--- config.mk ---
export PLATFORM = ihp-sg13g2
export DESIGN_NAME = mod_mult_arbiter
export DESIGN_NICKNAME = d
export VERILOG_FILES = /design/src/rtl/mod_mult_arbiter.sv
export SDC_FILE = /design/constraint.sdc
export NUM_CORES = 1
export LEC_CHECK = 0
export BUFFER_PORTS_ARGS = -buffer_cell sg13g2_buf_2
export CAP_MARGIN = 30
export CORE_AREA = 18 18 515 518
export DETAILED_ROUTE_END_ITERATION = 8
export DIE_AREA = 0 0 533 536
export GPL_ROUTABILITY_DRIVEN = 0
export PLACE_DENSITY_LB_ADDON = 0.05
export SYNTH_ARGS = -nofsm -noshare
export SYNTH_HDL_FRONTEND = slang
export SYNTH_SLANG_ARGS = --single-unit
--- constraint.sdc ---
create_clock -name clk_i -period 1.4 [get_ports clk_i]
set_input_delay 0.07 -clock clk_i [delete_from_list [all_inputs] [get_ports clk_i]]
set_output_delay 0.07 -clock clk_i [all_outputs]
set_load 0.01 [all_outputs]
--- src/rtl/mod_mult_arbiter.sv ---
// Round-robin arbiter sharing one modular multiplier among NREQ requesters.
// Optional watchdog on the multiplier wait, enabled by MM_ARB_TIMEOUT_EN.
module mod_mult_arbiter #(
   parameter int N       = 192,
   parameter int NREQ    = 2,
   parameter int TIMEOUT = 4096
) (
   input  logic              clk_i,
   input  logic              reset_i,
   input  logic [NREQ-1:0]   req_i,
   input  logic [NREQ*N-1:0] op_a_i,
   input  logic [NREQ*N-1:0] op_b_i,
   output logic [NREQ-1:0]   gnt_o,
   output logic [NREQ-1:0]   done_o,
   output logic [N-1:0]      result_o,
   output logic              busy_o,
   output logic              err_o,
   output logic [N-1:0]      mul_a_o,
   output logic [N-1:0]      mul_b_o,
   output logic              mul_rst_o,
   input  logic [N-1:0]      mul_m_i,
   input  logic              mul_flag_i
);

   localparam int PW = (NREQ > 1) ? $clog2(NREQ) : 1;

   typedef enum logic [1:0] {
      S_IDLE,
      S_LOAD,
      S_WAIT,
      S_DONE
   } state_e;

   state_e            state_q;
   logic [PW-1:0]     ptr_q;
   logic [PW-1:0]     idx_q;
   logic [NREQ-1:0]   gnt_q;
   logic [NREQ-1:0]   done_q;
   logic              err_q;
   logic              busy_q;
   logic [N-1:0]      result_q;
   logic [N-1:0]      mul_a_q;
   logic [N-1:0]      mul_b_q;
   logic              mul_rst_q;
`ifdef MM_ARB_TIMEOUT_EN
   logic [31:0]       cnt_q;
`endif

   logic [2*NREQ-1:0] dbl_d;
   logic [NREQ-1:0]   rot_d;
   int                off_d;
   int                sum_d;
   logic [PW-1:0]     sel_d;
   logic [N-1:0]      a_sel_d;
   logic [N-1:0]      b_sel_d;

   // Rotate requests so bit 0 is the requester at ptr, then take lowest set.
   always_comb begin
      dbl_d = {req_i, req_i} >> ptr_q;
      rot_d = dbl_d[NREQ-1:0];
      off_d = 0;
      for (int k = NREQ - 1; k >= 0; k--) begin
         if (rot_d[k]) off_d = k;
      end
      sum_d = 32'(ptr_q) + off_d;
      if (sum_d >= NREQ) sum_d = sum_d - NREQ;
      sel_d = PW'(sum_d);
   end

   always_comb begin
      a_sel_d = '0;
      b_sel_d = '0;
      for (int k = 0; k < NREQ; k++) begin
         if (sel_d == PW'(k)) begin
            a_sel_d = op_a_i[k*N +: N];
            b_sel_d = op_b_i[k*N +: N];
         end
      end
   end

   always_ff @(posedge clk_i) begin
      if (!reset_i) begin
         state_q   <= S_IDLE;
         ptr_q     <= '0;
         idx_q     <= '0;
         gnt_q     <= '0;
         done_q    <= '0;
         err_q     <= 1'b0;
         busy_q    <= 1'b0;
         result_q  <= '0;
         mul_a_q   <= '0;
         mul_b_q   <= '0;
         mul_rst_q <= 1'b1;
`ifdef MM_ARB_TIMEOUT_EN
         cnt_q     <= '0;
`endif
      end else begin
         unique case (state_q)
            S_IDLE: begin
               if (|req_i) begin
                  idx_q   <= sel_d;
                  gnt_q   <= NREQ'(1) << sel_d;
                  mul_a_q <= a_sel_d;
                  mul_b_q <= b_sel_d;
                  busy_q  <= 1'b1;
                  state_q <= S_LOAD;
               end
            end
            S_LOAD: begin
               mul_rst_q <= 1'b0;
               state_q   <= S_WAIT;
`ifdef MM_ARB_TIMEOUT_EN
               cnt_q     <= '0;
`endif
            end
            S_WAIT: begin
               if (mul_flag_i) begin
                  result_q  <= mul_m_i;
                  done_q    <= gnt_q;
                  mul_rst_q <= 1'b1;
                  state_q   <= S_DONE;
               end
`ifdef MM_ARB_TIMEOUT_EN
               else if (cnt_q == 32'(TIMEOUT - 1)) begin
                  result_q  <= '0;
                  err_q     <= 1'b1;
                  done_q    <= gnt_q;
                  mul_rst_q <= 1'b1;
                  state_q   <= S_DONE;
               end else begin
                  cnt_q <= cnt_q + 32'd1;
               end
`endif
            end
            S_DONE: begin
               gnt_q   <= '0;
               done_q  <= '0;
               err_q   <= 1'b0;
               busy_q  <= 1'b0;
               ptr_q   <= (idx_q == PW'(NREQ - 1)) ? '0 : idx_q + PW'(1);
               state_q <= S_IDLE;
            end
            default: state_q <= S_IDLE;
         endcase
      end
   end

   assign gnt_o     = gnt_q;
   assign done_o    = done_q;
   assign err_o     = err_q;
   assign busy_o    = busy_q;
   assign result_o  = result_q;
   assign mul_a_o   = mul_a_q;
   assign mul_b_o   = mul_b_q;
   assign mul_rst_o = mul_rst_q;

endmodule

==> results.toml, run 1 <==
[die]
die_area_sq_mm = 0.286
num_rows = 132
floorplan.initialDensity_pct = 23.3
tap_cells = 0
io_pins = 1548
die_h_um = 536
core_area_sq_mm = 0.248
dieWidth_um = 533

[sta]
rsz0062_at_grt = "false"
slew_violations = 0
finalCritPeriodShare_pct = 96.4
period_needed_ps = 1350
max_freq_mhz = 741
drv_fanout = 1
skew_ps = 10.8
finalHoldViolations = 0
setup_viol = 0
worst_pin_slew_ps = 304
timing.slew.headroom_pct = 87.9

[final_layout]
nFillCells = 15900
final_cell_area_sq_mm = 0.0944
post-route-util_pct = 38.1
drive_above_1_share_pct = 39.2
layout.nets = 7447
area_delta_synth_final_pct = 64.0

[clocking]
clock_latency_ps = 370
cts_tree = "built"
clock-root-buffer = "buf_16"
clkTransAtPathRegs_ps = 30
htreeDepth = 4
clk_path_buf_depth = 3
clock_sinks = 586
numCtsBuffers = 91

[setup_path]
critical_path_arrival_ps = 1590
cp.required_ps = 1640
crit_path_start_kind = "flop"
cp-end-kind = "flop"
crit_fanout = 8
path_class = "flop to flop"

[synth]
synthMostInstantiatedCell = "dfrbpq_1"
yosysSeqAreaShare_pct = 49.8
yosysTopAreaCell = "dfrbpq_1"
ys_top_cells_by_area = "dfrbpq_1 50%, a21oi_2 12%, o21ai_1 9.1%, a21oi_1 7.6%, buf_16 5.4%"
netlist.area_leader.share_pct = 49.8
synthTopCellsByCount = "586 x dfrbpq_1, 580 x o21ai_1, 484 x a21oi_1, 484 x a21oi_2, 411 x nand2_1"
netlist_area_sq_mm = 0.0576
synth-seq-cells = 586
syn_inst = 3049
synth_cell_type_count = 26
synth.avg_cell_area_sq_um = 18.9
synthFlopType = "dfrbpq_1"
synth.yosys.warnings = 1

[placement]
place_area_sq_mm = 0.0742
portBuffers = 1546
post-dp-hpwl_um = 218000

[flow_run]
cap_violations = 0

[min_path]
hp-class = "input port to flop"

[status]
status = "finished, violations left"
violations = "max-fanout violations"

[route]
drtPass1Iterations = 4
drt_wl_total_um = 259000
drt_iter0_drc = 1661
avgViaCountPerCell = 5.22
wire_per_inst_um = 39.9
drt.antenna.violating_nets = 0
drcViolationCount = 0
vias = 33900

[power]
peakVddDrop_uv = 13700
p_per_area_mw_per_mm2 = 577
power.leakage_uw = 10.3

[global_routing]
antenna_found_initial = 11
grt_max_degree = 17
grt_util_all_layers_pct = 11.3
first_global_vias = 37800
grt_first_pass_wirelength_um = 348000
overflow = 0
==> through the flow <==
step	setup TNS [ps]	worst slack [ps]	total power [uW]	hold slack, ps	std cells
floorplan	0	455	32600	169	3634
global placement	0	60.9	37000	237	5424
finish	0	50.0	54500	193	6489
detailed placement	-0.0656	-0.0656	36900	237	5426
CTS	0	17.6	54800	65.6	6487
global route	0	6.61	56700	112	6489
==> path summary, 6_finish.rpt <==
kind | start | endpoint | slack [ps] | cells after the start
max | ptr_q | mul_a_o[41] | 50 | 7
min | reset_i | mul_b_o[65] | 190 | 4
max reg2reg | ptr_q | mul_a_o[41] | 50 | 7
min reg2reg | busy_o | busy_o | 300 | 2
==> kinds of logic (layout without fill, tap and decap cells) <==
kind of cell    Yosys count  after routing  share of synthesized area [%]
xor+xnor                  1              1                         0.0252
compound gates         1551           1551                           29.0
buf+inv                 312           3165                           12.4
other cells               2            589                         0.0252
simple gates            597            597                           8.68
flops                   586            586                           49.8
==> final cells by class <==
cell class              count  area [sq um]  area share (%)
clock buffers              98          4450            4.71
repair buffers           3063         35300            37.3
diodes                      2          10.9          0.0115
tie cells                 587          4260            4.51
inverters                   4          23.6          0.0250
flip-flops and latches    586         28700            30.4
multi-input cells        2149         21700            23.0
==> per-layer routing <==
| layer | up-vias | track usage (%) | wire length, um |
|---|---|---|---|
| Metal1 | 17400 | - | - |
| Metal2 | 15900 | 23.6 | 118000 |
| Metal5 | - | 0 | 271 |
| Metal4 | 24 | 0.388 | 5280 |
| Metal3 | 500 | 21.5 | 135000 |
==> state kept, by name, indices dropped and copies added (netlist names) <==
register and cells:
mul_a_o 192, mul_b_o 192, result_o 192, done_o 2, gnt_o 2, state_q 2
busy_o 1, idx_q 1, mul_rst_o 1, ptr_q 1
==> power by group <==
group          total, uW  internal (uW)  switching [uW]
logic              12200           5480            6750
registers          26300          25500             814
clock network      16000          10200            5820
total              54500          41100           13400
==> repair_timing <==
action	CTS	global route
endpoints found under the hold margin	580	0
resized for setup	0	7
hold buffers	963	0
setup buffers	0	0
endpoints found under the setup margin	0	10
==> worst max-delay path: stages (launching register included) <==
cell and delay (ps):
dfrbpq_1 200, a21o_2 140, buf_8 120, buf_4 130
buf_4 140, a21oi_2 70, a21oi_1 70, dlygate4sd3_1 370
==> cell usage in the layout, fill, tap and decap left out, drive strengths merged, types with 2 or more instances in the layout <==
cell,count
dlygate4sd3,963
a22oi,2
dfrbpq,586
o21ai,580
a21oi,968
inv,4
buf,2198
nor2,7
nand3,3
nand2,582
antennanp,2
tiehi,586
Note: power is estimated with default switching activity, not from simulation.
==> run 2: changes to the inputs <==
- clock period: 1.4 -> 1.25 ns (I/O delays scaled with it)
==> run 2 against run 1 <==
Against the previous run: the run still ends with max-fanout violations unresolved; total power up 13%; global-route usage fell by 0.088 points; register-to-register slack better by 50 ps; design area is 1.7% higher; sequential share of layout area shrank 0.51 points; via count grew 0.20%; sequential power rose by 12%; core utilization is 0.65 points higher; clock skew grew 4.8 ps; flip-flop and latch count did not move; first-iteration DRC count is 7.9% higher; critical endpoint is now mul_a_o[178]; highest routed layer unchanged.
==> results.toml, run 2 (synthesized netlist as in run 1, its figures left out) <==
[clocking]
htreeDepth = 4
cts_tree = "built"
clock_sinks = 586
clk_path_buf_depth = 3
numCtsBuffers = 91
clock-root-buffer = "buf_16"
clkTransAtPathRegs_ps = 30
clock_latency_ps = 360

[global_routing]
first_global_vias = 37700
grt_util_all_layers_pct = 11.3
grt_first_pass_wirelength_um = 346000
grt_max_degree = 17
antenna_found_initial = 11
overflow = 0

[die]
die_area_sq_mm = 0.286
die_h_um = 536
dieWidth_um = 533
floorplan.initialDensity_pct = 23.3
num_rows = 132
core_area_sq_mm = 0.248
io_pins = 1548
tap_cells = 0

[placement]
place_ws_ps = 42.9
post-dp-hpwl_um = 217000
portBuffers = 1546

[final_layout]
area_delta_synth_final_pct = 66.7
final_common_cell = "buf_2"
nFillCells = 15900
layout_common_cells = "1658 x buf_2, 964 x dlygate4sd3_1, 586 x tiehi"
layout.nets = 7477
drive_above_1_share_pct = 40.2

[sta]
finalHoldViolations = 0
setup_slack_ps = 33.0
finalCritPeriodShare_pct = 97.4
setup_viol = 0
slew_violations = 0
drv_fanout = 1
tns_ps = 0
max_freq_mhz = 822
period_needed_ps = 1220
timing.slew.headroom_pct = 88.5
rsz0062_at_grt = "false"
skew_ps = 15.6
worst_pin_slew_ps = 289

[power]
p_per_area_mw_per_mm2 = 643
power.leakage_uw = 10.3
peakVddDrop_uv = 17900

[route]
drt_iter0_drc = 1792
wire_per_inst_um = 39.5
drt.antenna.violating_nets = 0
drtPass1Iterations = 4
drcViolationCount = 0
drt_wl_total_um = 258000
vias = 33900
avgViaCountPerCell = 5.20

[setup_path]
crit_family = "buffers and inverters"
reg2reg_to = "mul_a_o[178]"
max_stage_delay_ps = 390
crit_fanout = 8
crit_chain = "dlygate4sd3_1, buf_2, nand2b_2, a21o_2, buf_8, buf_8, buf_4, buf_4, a21oi_1, a21oi_1"
r2r_start = "state_q[1]"
crit_path_start_kind = "input port"
rrSetupSlack_ps = 100
crit_cells = 10
critical_path_arrival_ps = 1440
path_class = "input port to flop"
reg2reg_depth = 7
cp_num_buf_inv = 6
cp-startpoint = "req_i[1]"
cp-end-kind = "flop"
slowest_stage = "dlygate4sd3_1"
cp.required_ps = 1480

[min_path]
min_from = "req_i[0]"
holdPathStages = 7
holdPathEnd = "mul_b_o[179]"
hp-class = "input port to flop"

[status]
status = "finished, violations left"
violations = "max-fanout violations"

[flow_run]
cap_violations = 0
==> run 2: cell types whose count changed in the layout (fill, tap and decap cells not counted) <==
cell	before	now
buf_4	40	87
buf_8	55	103
dlygate4sd3_1	963	964
buf_1	317	272
buf_16	99	107
buf_2	1687	1658
==> run 2: area by class of cell <==
| class | count | area [sq um] | area share, % |
|---|---|---|---|
| diodes | 2 | 10.9 | 0.0113 |
| clock buffers | 98 | 4450 | 4.63 |
| inverters | 4 | 23.6 | 0.0246 |
| multi-input cells | 2149 | 21700 | 22.6 |
| flip-flops and latches | 586 | 28700 | 29.9 |
| tie cells | 587 | 4260 | 4.44 |
| repair buffers | 3093 | 36900 | 38.4 |
==> run 2: worst max path at each step <==
stage              endpoint  slack (ps)
2_1_floorplan  result_o[10]         310
3_3_place_gp   mul_a_o[181]          40
3_5_place_dp    mul_a_o[47]          40
4_1_cts        mul_b_o[167]           7
5_1_grt         mul_b_o[42]           1
6_report       mul_a_o[178]          30
==> run 2: layer usage <==
layer	wire length (um)	vias up	track usage (%)	share of wire (%)
Metal5	275	-	0.0211	0.11
Metal4	4380	18	0.214	1.7
Metal3	135000	497	21.5	53
Metal2	118000	16000	23.4	46
Metal1	-	17500	-	-
==> run 2: per-stage QoR <==
stage,instance area [sq um],utilization [%],total power [uW],cells,hold WS [ps]
after floorplan,61800,-,36500,3634,161
after global placement,75700,30.6,42000,5454,229
after detailed placement,75700,30.6,41900,5455,231
after CTS,95900,38.7,62000,6517,84.4
after global routing,96000,38.8,64100,6519,101
final,96000,38.8,61700,6519,226
==> run 2: where the power goes <==
group,switching (uW),internal (uW)
clock,6510,11400
combinational,7620,6730
sequential,928,28500
==> run 2: timing repair <==
action	in CTS	in global routing
endpoints found under the setup margin	0	63
resized for setup	0	19
hold buffers	964	0
endpoints found under the hold margin	580	0
setup buffers	0	0
==> run 2: tightest hold or removal path, cell delays in order <==
cell and delay (ps):
buf_2 80, nor2b_2 70, a21oi_2 60, buf_16 90, buf_8 90, nand2_1 40, a21oi_1 50
